--- src/rtl/uart_boot_loader_if.sv ---
// Memory write port between the boot loader and the program BRAM.
// The loader drives it as master; the memory side samples it as slave.
interface uart_boot_loader_if;
  logic        mem_write_en;
  logic [31:0] mem_address;
  logic [31:0] mem_write_data;

  modport master (output mem_write_en, output mem_address, output mem_write_data);
  modport slave  (input  mem_write_en, input  mem_address, input  mem_write_data);
endinterface

--- src/rtl/uart_boot_loader.sv ---
// Serial boot loader: receives a length-prefixed image over RxD and writes it word-wise into BRAM.
// Optional trailing XOR checksum byte is enabled by defining UART_BOOT_CHECKSUM_EN.
module uart_boot_loader #(
  parameter int CLK_FREQ     = 100000000,
  parameter int BAUD         = 115200,
  parameter int NUM_OF_BYTES = 1024
) (
  input  logic                       clk,
  input  logic                       reset,
  input  logic                       RxD,
  input  logic                       reload,
  uart_boot_loader_if.master         mem,
  output logic                       cpu_hold,
  output logic                       load_done,
  output logic                       load_error,
  output logic [15:0]                words_loaded
);

  localparam int          BIT_CYCLES = CLK_FREQ / BAUD;
  localparam logic [15:0] BIT_LAST   = 16'(BIT_CYCLES - 1);
  localparam logic [15:0] HALF_LAST  = 16'(BIT_CYCLES / 2 - 1);
  localparam logic [16:0] MAX_WORDS  = 17'(NUM_OF_BYTES / 4);

  localparam logic [1:0] U_IDLE  = 2'd0;
  localparam logic [1:0] U_START = 2'd1;
  localparam logic [1:0] U_DATA  = 2'd2;
  localparam logic [1:0] U_STOP  = 2'd3;

  localparam logic [2:0] S_HDR_LO = 3'd0;
  localparam logic [2:0] S_HDR_HI = 3'd1;
  localparam logic [2:0] S_DATA   = 3'd2;
  localparam logic [2:0] S_WRITE  = 3'd3;
  localparam logic [2:0] S_DONE   = 3'd4;
  localparam logic [2:0] S_ERR    = 3'd5;
`ifdef UART_BOOT_CHECKSUM_EN
  localparam logic [2:0] S_CHK    = 3'd6;
  localparam logic [2:0] S_FINAL  = S_CHK;
`else
  localparam logic [2:0] S_FINAL  = S_DONE;
`endif

  logic rxMeta_q, rxSync_q, rxPrev_q;

  always_ff @(posedge clk) begin
    if (!reset) begin
      rxMeta_q <= 1'b1;
      rxSync_q <= 1'b1;
      rxPrev_q <= 1'b1;
    end else begin
      rxMeta_q <= RxD;
      rxSync_q <= rxMeta_q;
      rxPrev_q <= rxSync_q;
    end
  end

  logic [1:0]  uState_q, uState_d;
  logic [15:0] uCnt_q, uCnt_d;
  logic [2:0]  uBit_q, uBit_d;
  logic [7:0]  uShift_q, uShift_d;
  logic        byteValid_q, byteValid_d;
  logic        frameErr_q, frameErr_d;

  // Start bit is re-checked at mid-bit; every later sample lands one bit period apart.
  always_comb begin
    uState_d    = uState_q;
    uCnt_d      = uCnt_q;
    uBit_d      = uBit_q;
    uShift_d    = uShift_q;
    byteValid_d = 1'b0;
    frameErr_d  = 1'b0;
    case (uState_q)
      U_IDLE: begin
        if (rxPrev_q && !rxSync_q) begin
          uState_d = U_START;
          uCnt_d   = 16'd0;
        end
      end
      U_START: begin
        if (uCnt_q == HALF_LAST) begin
          uCnt_d   = 16'd0;
          uBit_d   = 3'd0;
          uState_d = rxSync_q ? U_IDLE : U_DATA;
        end else begin
          uCnt_d = uCnt_q + 16'd1;
        end
      end
      U_DATA: begin
        if (uCnt_q == BIT_LAST) begin
          uCnt_d   = 16'd0;
          uShift_d = {rxSync_q, uShift_q[7:1]};
          if (uBit_q == 3'd7) uState_d = U_STOP;
          else                uBit_d   = uBit_q + 3'd1;
        end else begin
          uCnt_d = uCnt_q + 16'd1;
        end
      end
      default: begin
        if (uCnt_q == BIT_LAST) begin
          uState_d    = U_IDLE;
          byteValid_d = rxSync_q;
          frameErr_d  = !rxSync_q;
        end else begin
          uCnt_d = uCnt_q + 16'd1;
        end
      end
    endcase
    if (reload) begin
      uState_d    = U_IDLE;
      byteValid_d = 1'b0;
      frameErr_d  = 1'b0;
    end
  end

  always_ff @(posedge clk) begin
    if (!reset) begin
      uState_q    <= U_IDLE;
      uCnt_q      <= 16'd0;
      uBit_q      <= 3'd0;
      uShift_q    <= 8'd0;
      byteValid_q <= 1'b0;
      frameErr_q  <= 1'b0;
    end else begin
      uState_q    <= uState_d;
      uCnt_q      <= uCnt_d;
      uBit_q      <= uBit_d;
      uShift_q    <= uShift_d;
      byteValid_q <= byteValid_d;
      frameErr_q  <= frameErr_d;
    end
  end

  logic [2:0]  state_q, state_d;
  logic [15:0] count_q, count_d;
  logic [15:0] words_q, words_d;
  logic [1:0]  byteIdx_q, byteIdx_d;
  logic [31:0] wordBuf_q, wordBuf_d;
  logic [31:0] addr_q, addr_d;
  logic [31:0] data_q, data_d;
  logic [15:0] newCount;
`ifdef UART_BOOT_CHECKSUM_EN
  logic [7:0]  csum_q, csum_d;
`endif

  assign newCount = {uShift_q, count_q[7:0]};

  // Address and data are latched on entry to WRITE so they hold between strobes.
  always_comb begin
    state_d   = state_q;
    count_d   = count_q;
    words_d   = words_q;
    byteIdx_d = byteIdx_q;
    wordBuf_d = wordBuf_q;
    addr_d    = addr_q;
    data_d    = data_q;
`ifdef UART_BOOT_CHECKSUM_EN
    csum_d    = csum_q;
`endif
    case (state_q)
      S_HDR_LO: begin
        if (frameErr_q) begin
          state_d = S_ERR;
        end else if (byteValid_q) begin
          count_d[7:0] = uShift_q;
          state_d      = S_HDR_HI;
        end
      end
      S_HDR_HI: begin
        if (frameErr_q) begin
          state_d = S_ERR;
        end else if (byteValid_q) begin
          count_d   = newCount;
          byteIdx_d = 2'd0;
          if (newCount == 16'd0)                state_d = S_FINAL;
          else if ({1'b0, newCount} > MAX_WORDS) state_d = S_ERR;
          else                                  state_d = S_DATA;
        end
      end
      S_DATA: begin
        if (frameErr_q) begin
          state_d = S_ERR;
        end else if (byteValid_q) begin
          wordBuf_d[{byteIdx_q, 3'b000} +: 8] = uShift_q;
`ifdef UART_BOOT_CHECKSUM_EN
          csum_d = csum_q ^ uShift_q;
`endif
          if (byteIdx_q == 2'd3) begin
            state_d   = S_WRITE;
            addr_d    = {14'd0, words_q, 2'b00};
            data_d    = {uShift_q, wordBuf_q[23:0]};
            byteIdx_d = 2'd0;
          end else begin
            byteIdx_d = byteIdx_q + 2'd1;
          end
        end
      end
      S_WRITE: begin
        words_d = words_q + 16'd1;
        state_d = (words_q + 16'd1 == count_q) ? S_FINAL : S_DATA;
      end
`ifdef UART_BOOT_CHECKSUM_EN
      S_CHK: begin
        if (frameErr_q)       state_d = S_ERR;
        else if (byteValid_q) state_d = (uShift_q == csum_q) ? S_DONE : S_ERR;
      end
`endif
      S_DONE, S_ERR: ;
      default: state_d = S_HDR_LO;
    endcase
    if (reload) begin
      state_d   = S_HDR_LO;
      words_d   = 16'd0;
      byteIdx_d = 2'd0;
`ifdef UART_BOOT_CHECKSUM_EN
      csum_d    = 8'd0;
`endif
    end
  end

  always_ff @(posedge clk) begin
    if (!reset) begin
      state_q   <= S_HDR_LO;
      count_q   <= 16'd0;
      words_q   <= 16'd0;
      byteIdx_q <= 2'd0;
      wordBuf_q <= 32'd0;
      addr_q    <= 32'd0;
      data_q    <= 32'd0;
`ifdef UART_BOOT_CHECKSUM_EN
      csum_q    <= 8'd0;
`endif
    end else begin
      state_q   <= state_d;
      count_q   <= count_d;
      words_q   <= words_d;
      byteIdx_q <= byteIdx_d;
      wordBuf_q <= wordBuf_d;
      addr_q    <= addr_d;
      data_q    <= data_d;
`ifdef UART_BOOT_CHECKSUM_EN
      csum_q    <= csum_d;
`endif
    end
  end

  // A reload in the WRITE cycle itself must still block the strobe.
  assign mem.mem_write_en   = (state_q == S_WRITE) && !reload;
  assign mem.mem_address    = addr_q;
  assign mem.mem_write_data = data_q;
  assign cpu_hold           = (state_q != S_DONE);
  assign load_done          = (state_q == S_DONE);
  assign load_error         = (state_q == S_ERR);
  assign words_loaded       = words_q;

endmodule

--- src/flat_wrapper.sv ---
// flat-port wrapper written by rule: the top's interface ports become plain ports
module uart_boot_loader_flat 
#(
  parameter int CLK_FREQ     = 100000000,
  parameter int BAUD         = 115200,
  parameter int NUM_OF_BYTES = 1024
)
  (clk, reset, RxD, reload, cpu_hold, load_done, load_error, words_loaded, mem_mem_write_en, mem_mem_address, mem_mem_write_data);
  uart_boot_loader_if mem_i ();
  input  logic clk;
  input  logic reset;
  input  logic RxD;
  input  logic reload;
  output logic cpu_hold;
  output logic load_done;
  output logic load_error;
  output logic [15:0] words_loaded;
  output wire logic [$bits(mem_i.mem_write_en)-1:0] mem_mem_write_en;
  output wire logic [$bits(mem_i.mem_address)-1:0] mem_mem_address;
  output wire logic [$bits(mem_i.mem_write_data)-1:0] mem_mem_write_data;
  assign mem_mem_write_en = mem_i.mem_write_en;
  assign mem_mem_address = mem_i.mem_address;
  assign mem_mem_write_data = mem_i.mem_write_data;
  uart_boot_loader #(.CLK_FREQ(CLK_FREQ), .BAUD(BAUD), .NUM_OF_BYTES(NUM_OF_BYTES)) u_core (.clk(clk), .reset(reset), .RxD(RxD), .reload(reload), .mem(mem_i), .cpu_hold(cpu_hold), .load_done(load_done), .load_error(load_error), .words_loaded(words_loaded));
endmodule
--- config.mk ---
export PLATFORM = ihp-sg13g2
export DESIGN_NAME = uart_boot_loader_flat
export DESIGN_NICKNAME = d
export VERILOG_FILES = /design/src/rtl/uart_boot_loader_if.sv /design/src/rtl/uart_boot_loader.sv /design/src/flat_wrapper.sv
export SDC_FILE = /design/constraint.sdc
export NUM_CORES = 1
export LEC_CHECK = 0
export ABC_AREA = 1
export CAP_MARGIN = 20
export CORE_AREA = 24 24 171 174
export DETAILED_ROUTE_END_ITERATION = 7
export DIE_AREA = 0 0 195 198
export DONT_BUFFER_PORTS = 1
export PLACE_DENSITY = 0.77
export SLEW_MARGIN = 20
export SYNTH_ARGS = -nofsm -noshare
export SYNTH_HDL_FRONTEND = slang
export SYNTH_SLANG_ARGS = --single-unit
export TNS_END_PERCENT = 20
--- constraint.sdc ---
create_clock -name clk -period 4.57 [get_ports clk]
set_input_delay 0.2285 -clock clk [delete_from_list [all_inputs] [get_ports clk]]
set_output_delay 0.2285 -clock clk [all_outputs]
set_load 0.02 [all_outputs]
## Yosys cells after proc, flatten, opt, wreduce, memory -nomap -nowiden

Cells that the tools add are included.

- Bits in registers: 151
- Input bits: 4
- Output and inout port bits: 84
- Word-level logic and storage cells: 118

- Add/sub/neg operators: 5
- Magnitude comparators: 1
- Eq/ne operators: 27
- Shift-type cells: 2
- Muxes and demuxes: 38
- Bitwise logic cells: 5
- Reduce and logical (&&, ||, !) cells: 23

Operators with widths:

| cell | count |
|---|---|
| 16-bit two-way mux | 4 |
| 16-bit one-hot mux with 3 select lines | 1 |
| 3-bit two-way mux | 13 |
| 16-bit by 1-bit adder with 16-bit output (second input constant) | 2 |
| 32-bit bitwise mux | 1 |
| 8-bit by 7-bit variable shift with 32-bit output (first input constant) | 1 |
| 8-bit by 7-bit indexed part select with 32-bit output | 1 |
| 8-bit two-way mux | 3 |
| 2-bit two-way mux | 11 |
| 16-bit by 10-bit == test with 1-bit output (second input constant) | 1 |
| 16-bit == test | 1 |
| 16-bit by 9-bit == test with 1-bit output (second input constant) | 1 |
| 16-bit by 9-bit greater-than comparator with 1-bit output (second input constant) | 1 |
| 16-bit zero test | 1 |
| 8-bit one-hot mux with 2 select lines | 1 |
| 3-bit one-hot mux with 5 select lines | 1 |
| 5-bit AND reduction | 3 |
| 2-bit by 1-bit inequality test with 1-bit output (second input constant) | 6 |
| 3-bit by 1-bit inequality test with 1-bit output (second input constant) | 4 |
| 4-bit AND reduction | 3 |
| 3-bit == test (second input constant) | 3 |
| 5-bit negator with 7-bit output | 1 |
| 3-bit by 2-bit == test with 1-bit output (second input constant) | 2 |
| 2-bit inequality test (second input constant) | 3 |
| other kinds (21) | 32 |

## Logic depth before layout (Yosys ltp)

Gate-level depths: netlist (run 1).

- Depth after elaboration: 6
- Gate-level depth with buffers: 22
- Gate-level depth less buffers: 21

## Worst setup path after synthesis (run 1)

OpenSTA, ideal clock, no wires.

- Path type: register to register
- From: register u_core.words_q[1], in the netlist u_core.words_loaded[1]
- To: register u_core.state_q[2]
- Library setup time: 0.122 ns
- Arrival time: 1.734 ns
- Data required time: 4.448 ns
- Setup slack: 2.714 ns
- Cell stages (with the launch flop): 14
- Path buffers: 2
- Clock period less this slack: 1.856 ns
- Cell sequence: dfrbpq_1 buf_8 nand3_1 buf_4 nor3_2 nand4_1 nor3_2 nand3_1 nor3_2 xnor2_1 xnor2_1 nand3_1 nand2b_1 a21oi_2

- Word-level cells in the longest chain between the ends: 4

RTL lines:

| element | line | RTL |
|---|---|---|
| start: declaration | uart_boot_loader.sv:134 | `logic [15:0] words_q, words_d;` |
| start signal: assignment | uart_boot_loader.sv:234 | `words_q <= words_d;` |
| 16-bit by 1-bit adder with 16-bit output | uart_boot_loader.sv:198 | `state_d = (words_q + 16'd1 == count_q) ? S_FINAL : S_DATA;` |
| 16-bit == test | uart_boot_loader.sv:198 |  |
| 3-bit two-way mux | uart_boot_loader.sv:198 |  |
| 3-bit one-hot mux with 5 select lines | uart_boot_loader.sv:158 | `case (state_q)` |
| end signal: assignment | uart_boot_loader.sv:232 | `state_q <= state_d;` |
| end: declaration | uart_boot_loader.sv:132 | `logic [2:0] state_q, state_d;` |

Every way passes these cells.
A chain may end at the register's enable or synchronous reset.

## Worst setup path in the final report (run 1)

- From: register u_core.words_q[0], in the netlist u_core.words_loaded[0]
- To: register u_core.state_q[2]

Same word-level chain as after synthesis.

==> results of run 1 <==
==> final timing paths <==
path | endpoint | slack, ns
min | u_core.uCnt_q[7] | 0.01
max reg2reg | u_core.state_q[2] | 2.07
min reg2reg | u_core.rxSync_q | 0.27
max | u_core.state_q[2] | 2.07
==> metrics by stage <==
step | hold slack, ns | instance area [µm²] | std cells
floorplan | 0.253 | 13800 | 997
global placement | 0.254 | 13500 | 962
detailed placement | 0.267 | 13500 | 962
CTS | 0.000434 | 15200 | 1033
global route | 0.00623 | 15300 | 1048
finish | 0.0132 | 15300 | 1048
==> final cells by class <==
| cell class | instances | share of cell area, % |
|---|---|---|
| flip-flops and latches | 143 | 45.8 |
| clock inverters | 15 | 0.534 |
| multi-input cells | 482 | 28.1 |
| clock buffers | 49 | 9.83 |
| repair buffers | 55 | 3.09 |
| inverters | 145 | 5.16 |
| tie cells | 159 | 7.54 |
==> worst max-delay path, cell delays in order (launching register included) <==
cell and delay [ns]:
dfrbpq_1 0.33, nand3_1 0.31, nor3_2 0.17, nand4_1 0.26
nor3_2 0.19, nand3_1 0.22, nor3_2 0.20, nand2_1 0.14
nand2_1 0.09, nand3_1 0.10, nand2_1 0.05, nand3_1 0.13
nand2b_1 0.13, a21oi_2 0.07
==> where the power goes <==
| part | switching (mW) | internal (mW) | total [mW] |
|---|---|---|---|
| registers | 0.00179 | 1.70 | 1.70 |
| clock network | 0.445 | 1.05 | 1.49 |
| logic | 0.0502 | 0.0147 | 0.0650 |
==> kinds of logic after synthesis <==
logic type             Yosys count
AO/OA/AOI/OAI                  255
other                            2
XOR/XNOR                        10
AND/OR/NAND/NOR                217
flip-flops                     143
buffers and inverters          213
==> repair_timing <==
item	4_1_cts	5_1_grt
endpoints found under the setup margin	0	0
endpoints found under the hold margin	21	2
hold buffers	7	1
setup buffers	0	0
==> per-layer routing <==
layer / track usage (%) / vias to the layer above / wire [µm]
Metal2: 20.7 / 2623 / 12900
Metal3: 12.1 / 172 / 9880
Metal4: 0.104 / 0 / 823
Metal1: - / 3081 / -
Metal5: 0 / - / 0
==> registers in the layout, indices dropped and copies added, names as in the netlist, 2 cells and up <==
name / cells
u_core.mem.mem_write_data: 32
u_core.wordBuf_q: 24
u_core.count_q: 16
u_core.mem.mem_address: 16
u_core.uCnt_q: 16
u_core.words_loaded: 16
u_core.uShift_q: 8
u_core.state_q: 3
u_core.uBit_q: 3
u_core.byteIdx_q: 2
u_core.uState_q: 2
==> placed cells by master (no fill, tap or decap), types with 2 or more instances in the layout <==
| master | netlist | layout |
|---|---|---|
| xnor2_1 | 8 | 8 |
| nor3_1 | 26 | 26 |
| nand2b_1 | 8 | 8 |
| dfrbpq_1 | 143 | 143 |
| buf_16 | 0 | 16 |
| nor3_2 | 4 | 4 |
| nand4_1 | 6 | 6 |
| nor4_1 | 7 | 7 |
| o21ai_1 | 121 | 121 |
| inv_1 | 145 | 160 |
| tiehi | 1 | 143 |
| a21oi_1 | 127 | 127 |
| a221oi_1 | 4 | 4 |
| dlygate4sd3_1 | 0 | 8 |
| nand2_2 | 2 | 2 |
| nand3_1 | 26 | 26 |
| buf_8 | 3 | 33 |
| nand2_1 | 85 | 85 |
| a21o_1 | 2 | 2 |
| xor2_1 | 2 | 2 |
| nor2b_1 | 7 | 7 |
| buf_1 | 61 | 46 |
| tielo | 1 | 16 |
| nor2_1 | 42 | 42 |
==> flow_summary.ini, run 1 <==
[clock_network]
ctsResizeCount = 0
cts_buffers = 49
clock_path_buffers = 3
cts_tree = built
clock-root-buffer = buf_8
htree_levels = 5
path_clk_slew_ns = 0.03
cts.sinks = 143
clk_latency_ns = 0.37

[setup_path]
cp.arrival_ns = 2.75
crit_type = reg -> reg
cp.required_ns = 4.82
r2r_start = u_core.words_loaded[0]
worstSetupEndpointType = register
cp_max_fo = 7
reg2reg_depth = 13
start_kind = register
cp-startpoint = u_core.words_loaded[0]

[synthesis]
synth-seq-cells = 143
synth_xor_xnor_area_share_pct = 1.15
yosysMostFrequentCell = inv_1
synthTopCellsByCount = inv_1 (145), dfrbpq_1 (143), a21oi_1 (127)
synth.top_cell.area_share_pct = 55.3
syn_area_mm2 = 0.0127
yosysTopAreaCell = dfrbpq_1
synth_simple_gate_area_share_pct = 14.2
synth.avg_cell_area_um2 = 15.1
synth_seq_area_share_pct = 55.3
yosys_warnings = 1
synth_comb_area_leader = compound AO/OA/AOI/OAI gates
synth-main-ff-cell = dfrbpq_1
ys_types = 28
synthMuxAreaShare_pct = 0
synth_compound_area_share_pct = 18.5
synth.top_cells.by_area = dfrbpq_1 (55%), a21oi_1 (9.1%), o21ai_1 (8.7%), inv_1 (6.2%), nand2_1 (4.9%)
netlist_instances = 840

[floorplanning]
die_h_um = 198
rows = 39
io_pins = 88
start_util_pct = 58.5
well_tap_count = 0
die_area_mm2 = 0.0386
die_w_um = 195
core_mm2 = 0.0217

[global_routing]
grt_pass1_vias = 5670
track_usage_pct = 7.98
grt_pass1_wl_um = 36100
grt_overflow_total = 0
antenna_found_initial = 0
grt_max_degree = 34

[finish]
areaGrowthSynthToFinish_pct = 20.7
fillCellCount = 1017
multi_input_area_mm2 = 0.00429
drive_above_1_share_pct = 5.53
seq_area_mm2 = 0.00701
diodes = 0
layout.nets = 1039
fin_util_pct = 70.7

[placed_design]
portBuffers = 0
place.gp.congestion = 0.522
pre_cts_slack_ns = 2.20
hpwl_um = 15900

[sta]
relSlewSlack_pct = 78.7
fin_tns_setup_ns = 0
finalCriticalPeriod_ns = 2.50
worstMarginPinSlew_ns = 0.534
postLayoutSetupSlackWorst_ns = 2.07
clock_skew_ns = 0.00568
grt_setup_unrepaired = false
fmax_mhz = 400
hold_viol_final = 0
setup_viol = 0
drv_fanout = 1
drv_slew = 0
fin_crit_sh_pct = 54.7

[min_path]
hold_class = in -> reg
whs_path_depth = 2
hp-start = reset

[routing]
drc_errors = 0
wire_per_inst_um = 22.5
wirelength_um = 23600
ant_nets = 0
drt-initial-drc-count = 430
via_count = 5876
viasPerCell = 5.61
first_pass_iters = 4

[status]
violations = max-fanout violations
status = complete, but fails checks

[power_and_ir_drop]
power.density_mw_per_mm2 = 213
leakage_nw = 486
peakVddDrop_mv = 2.19
p_total_mw = 3.26

[job]
cap_violations = 0
(Power assumes the default switching activity.)
==> inputs of run 2 (changes only) <==
- clock period: 4.57 -> 2.33 ns (I/O delays scaled with it)
==> run 2 against run 1 <==
Against the previous run: the run still ends with max-fanout violations unresolved; wire length fell by 0.58%; via count is 1.5% higher; critical path depth is 3 lower; global-route usage is 0.19 points higher; sequential share of layout area is 2.3 points lower; sequential cell count is the same; die area unchanged; non-clock buffer count is 50 higher; sequential power grew 96%; core utilization is 3.7 points higher; clock power up 96%; largest power group unchanged; highest routed layer is now Metal5.
==> flow_summary.ini, run 2 (synthesized netlist as in run 1, its figures left out) <==
[power_and_ir_drop]
power_frac_seq_pct = 52.0
leakage_nw = 465
power_switching_mw = 0.962
intPower_mw = 5.45
p_comb_share_pct = 2.5
power.density_mw_per_mm2 = 398
peakVddDrop_mv = 8.83
switching_share_pct = 15.0
p_clk_share_pct = 45.5

[clock_network]
cts.sinks = 143
cts_buffers = 49
path_clk_slew_ns = 0.03
clk_latency_ns = 0.37
htree_levels = 5
clock-root-buffer = buf_8
cts_tree = built
clock_path_buffers = 3

[routing]
viasPerCell = 5.43
drt-initial-drc-count = 366
ant_nets = 0
drc_errors = 0
wire_per_inst_um = 21.3
wirelength_um = 23400
via_count = 5967
first_pass_iters = 5

[finish]
areaGrowthSynthToFinish_pct = 27.0
largest_reg_flops = 32
layout_common_cells = inv_1 (160), dfrbpq_1 (143), tiehi (143)
mostFrequentLayoutCell = inv_1
drive_above_1_share_pct = 5.46
layout.nets = 1089
diodes = 0
fillCellCount = 898

[setup_path]
cp-startpoint = u_core.state_q[1]
cp.required_ns = 2.57
r2r_start = u_core.state_q[1]
start_kind = register
cp_max_fo = 8
crit_type = reg -> reg
worstSetupEndpointType = register
cp.arrival_ns = 2.34

[sta]
fin_tns_setup_ns = 0
drv_slew = 0
grt_setup_unrepaired = false
setup_viol = 0
fmax_mhz = 477
hold_viol_final = 0
relSlewSlack_pct = 78.2
worstMarginPinSlew_ns = 0.546
drv_fanout = 1
fin_crit_sh_pct = 89.9
finalCriticalPeriod_ns = 2.09
timing.hold.ws_ns = 0.197
clock_skew_ns = 0.00445

[global_routing]
track_usage_pct = 8.17
grt_overflow_total = 0
grt_pass1_wl_um = 37000
antenna_found_initial = 0
grt_max_degree = 54
grt_pass1_vias = 5770

[status]
violations = max-fanout violations
status = complete, but fails checks

[floorplanning]
core_mm2 = 0.0217
die_h_um = 198
start_util_pct = 58.5
well_tap_count = 0
rows = 39
die_w_um = 195
io_pins = 88
die_area_mm2 = 0.0386

[placed_design]
hpwl_um = 15500
place.gp.congestion = 0.520
portBuffers = 0

[job]
cap_violations = 0

[min_path]
hp-start = reset
hold_class = in -> reg
## run 2: cell type report
type | instances | area, µm² | area share [%]
Sequential cell | 143 | 7010 | 43.5
Clock inverter | 15 | 81.6 | 0.507
Tie cell | 159 | 1150 | 7.17
Clock buffer | 49 | 1500 | 9.35
Inverter | 145 | 789 | 4.90
Timing Repair Buffer | 105 | 1270 | 7.87
Multi-Input combinational cell | 482 | 4290 | 26.7
## run 2: critical path, cell delays in order (launching register included)
cell and delay, ns:
dfrbpq_1 0.21, inv_1 0.09, nor3_1 0.21, nand2_1 0.16, nor2_1 0.13, nand2b_1 0.18, buf_1 0.21, buf_1 0.18
o21ai_1 0.13, dlygate4sd3_1 0.41, a21oi_1 0.04
## run 2: power groups by stage
stage / sequential [mW] / clock [mW] / combinational [mW]
floorplan: 3.36 / 0 / 0.0958
global placement: 3.36 / 0 / 0.0859
detailed placement: 3.36 / 0 / 0.0872
global route: 3.33 / 3.07 / 0.175
finish: 3.33 / 2.92 / 0.157
CTS: 3.33 / 2.95 / 0.148
## run 2: path summary, 6_finish.rpt
path                                         to  slack, ns  cells after the start
setup / recovery     u_core.mem.mem_address[17]       0.24                     10
hold / removal    u_core.mem.mem_write_data[24]       0.20                      3
setup reg to reg     u_core.mem.mem_address[17]       0.24                     10
hold reg to reg                u_core.uBit_q[2]       0.28                      2
## run 2: per-stage QoR
stage               cells  total power, mW  area [µm²]  setup slack, ns  util [%]
detailed placement    968             3.45       13500            0.267      62.5
finish               1098             6.41       16100            0.235      74.3
global route         1098             6.58       16100          0.00526      74.3
CTS                  1087             6.43       16000          0.00203      73.9
floorplan             997             3.46       13800            0.474         -
global placement      968             3.45       13500            0.358      62.5
## run 2: repair_timing
action / CTS / global route
setup buffers: 0 / 2
endpoints found under the hold margin: 111 / 0
hold buffers: 55 / 0
resized for setup: 0 / 2
setup endpoints to repair: 0 / 2
## run 2: routing by layer
| layer | up-vias | wire length (µm) | track usage (%) |
|---|---|---|---|
| Metal5 | - | 24 | 0 |
| Metal4 | 4 | 1100 | 0.127 |
| Metal3 | 175 | 9580 | 11.7 |
| Metal2 | 2610 | 12700 | 22.1 |
| Metal1 | 3178 | - | - |
==> inputs of run 3 (changes only) <==
- CORE_AREA: 24 24 171 174 -> 24 24 176 179
- DIE_AREA: 0 0 195 198 -> 0 0 200 203
- PLACE_DENSITY: 0.77 -> 0.76
- SLEW_MARGIN: 20 -> 10
- clock period: 2.33 -> 1.8 ns (I/O delays scaled with it)
==> run 3 against run 2 <==
Against the previous run: the flow finishes with violations (negative hold slack, max-fanout violations, negative setup slack); via count grew 1.5%; wire length grew 5.8%; sequential power grew 30%; first-iteration DRC count shrank 4.9%; clock power grew 30%; sequential share of layout area shrank 1.4 points; sequential cell count is the same; non-clock buffer count grew 46; die area grew 5.2%; register-to-register slack lost 0.34 ns; critical endpoint is now u_core.state_q[2]; largest cell class unchanged; highest routed layer is now Metal4.
==> flow_summary.ini, run 3 (synthesized netlist as in run 1, its figures left out) <==
[power_and_ir_drop]
p_total_mw = 8.33
leakage_nw = 511
peakVddDrop_mv = 9.85
power.density_mw_per_mm2 = 500

[setup_path]
worstSetupEndpointType = register
cp-startpoint = u_core.words_loaded[0]
r2r-end = u_core.state_q[2]
crit_type = reg -> reg
crit_path_end = u_core.state_q[2]
cp.arrival_ns = 2.15
rrSetupSlack_ns = -0.11
cp.required_ns = 2.04
reg2reg_depth = 13
r2r_start = u_core.words_loaded[0]
cp_max_fo = 3
start_kind = register

[clock_network]
clk_latency_ns = 0.37
clock_path_buffers = 3
cts.sinks = 143
path_clk_slew_ns = 0.03
htree_levels = 5
clock-root-buffer = buf_8
cts_buffers = 49
cts_tree = built

[finish]
largest_reg_flops = 32
mostFrequentLayoutCell = inv_1
diodes = 0
layout_common_cells = inv_1 (160), tiehi (143), dfrbpq_1 (141)
drive_above_1_share_pct = 6.91
layout.nets = 1135
seq_area_mm2 = 0.00701
instances_no_fill = 1144
areaGrowthSynthToFinish_pct = 31.3
multi_input_area_mm2 = 0.00435
fillCellCount = 1008

[placed_design]
pre_cts_slack_ns = -0.0427
hpwl_um = 16200
placed_cells = 994
place.gp.congestion = 0.479
portBuffers = 0

[status]
violations = negative hold slack, max-fanout violations, negative setup slack
status = complete, but fails checks

[floorplanning]
die_area_mm2 = 0.0406
core_mm2 = 0.0229
die_h_um = 203
start_util_pct = 55.3
die_w_um = 200
rows = 40
io_pins = 88
well_tap_count = 0

[routing]
first_pass_iters = 4
wire_per_inst_um = 21.7
routed-wl-metal4_um = 583
wirelength_um = 24800
ant_nets = 0
drt-initial-drc-count = 348
via_count = 6057
wl_metal2_um = 14400
drc_errors = 0
viasPerCell = 5.29
wl_metal3_um = 9840

[sta]
setup_viol = 2
relSlewSlack_pct = 80.6
finalCriticalPeriod_ns = 1.91
fin_crit_sh_pct = 106
fin_tns_setup_ns = -0.196
grt_setup_unrepaired = true
postLayoutSetupSlackWorst_ns = -0.106
timing.hold.ws_ns = -0.0184
hold_viol_final = 1
drv_slew = 0
clock_skew_ns = 0.0175
worstMarginPinSlew_ns = 0.485
drv_fanout = 1
fmax_mhz = 525

[min_path]
hold_class = in -> reg

[global_routing]
track_usage_pct = 7.96
grt_pass1_wl_um = 38000
grt_max_degree = 69
grt_pass1_vias = 6002
antenna_found_initial = 0
grt_overflow_total = 0

[job]
cap_violations = 0
run 3: cell types whose count changed in the layout (fill, tap and decap cells not counted), sizes merged:
cell and delta:
buf +30, dlygate4sd3 +16
run 3: worst min-delay path by stage:
stage / start / to / slack, ns / cells after the start
3_5_place_dp: RxD / u_core.rxMeta_q / 0.20 / 1
5_1_grt: reset / u_core.uCnt_q[15] / 0.09 / 4
2_1_floorplan: RxD / u_core.rxMeta_q / 0.19 / 1
3_3_place_gp: RxD / u_core.rxMeta_q / 0.19 / 1
4_1_cts: reset / u_core.uCnt_q[15] / 0.01 / 4
6_report: reset / u_core.uCnt_q[15] / -0.02 / 4
run 3: per-stage QoR:
step	cell area [µm²]	utilization [%]
after floorplan	13800	-
after global placement	13700	59.9
after detailed placement	13700	59.9
after CTS	16500	71.9
after global routing	16600	72.6
final	16600	72.6
run 3: critical path: stages (launching register included):
cell and delay, ns:
dfrbpq_2 0.18, nand3_1 0.12, nor3_2 0.14, nand4_1 0.21, nor3_2 0.16, nand3_1 0.18
nor3_2 0.18, nand2_2 0.09, nand2_1 0.08, nand3_1 0.09, nand2_1 0.05, nand3_1 0.13
nand2b_1 0.13, a21oi_2 0.06
run 3: timing repair:
item | 4_1_cts | 5_1_grt
gates resized for setup | 1 | 15
pin swaps | 3 | 12
setup endpoints to repair | 2 | 45
endpoints found under the hold margin | 110 | 0
setup buffers | 2 | 8
hold buffers | 71 | 0
run 3: area by class of cell:
type	instances	share of cell area, %
flip-flops and latches	143	42.1
multi-input cells	482	26.1
repair buffers	151	10.5
clock buffers	49	9.04
tie cells	159	6.93
inverters	145	4.74
clock inverters	15	0.491
run 3: routing by layer:
metal	global-route usage [%]	vias to the layer above	share of wire (%)
Metal2	21.1	2681	58
Metal4	0	0	2.4
Metal1	-	3270	-
Metal5	0	-	0
Metal3	11.7	106	40
run 3: power by group:
part           switching (mW)  total, mW  internal [mW]
combinational           0.119      0.215         0.0959
sequential            0.00478       4.32           4.31
clock                    1.14       3.80           2.66
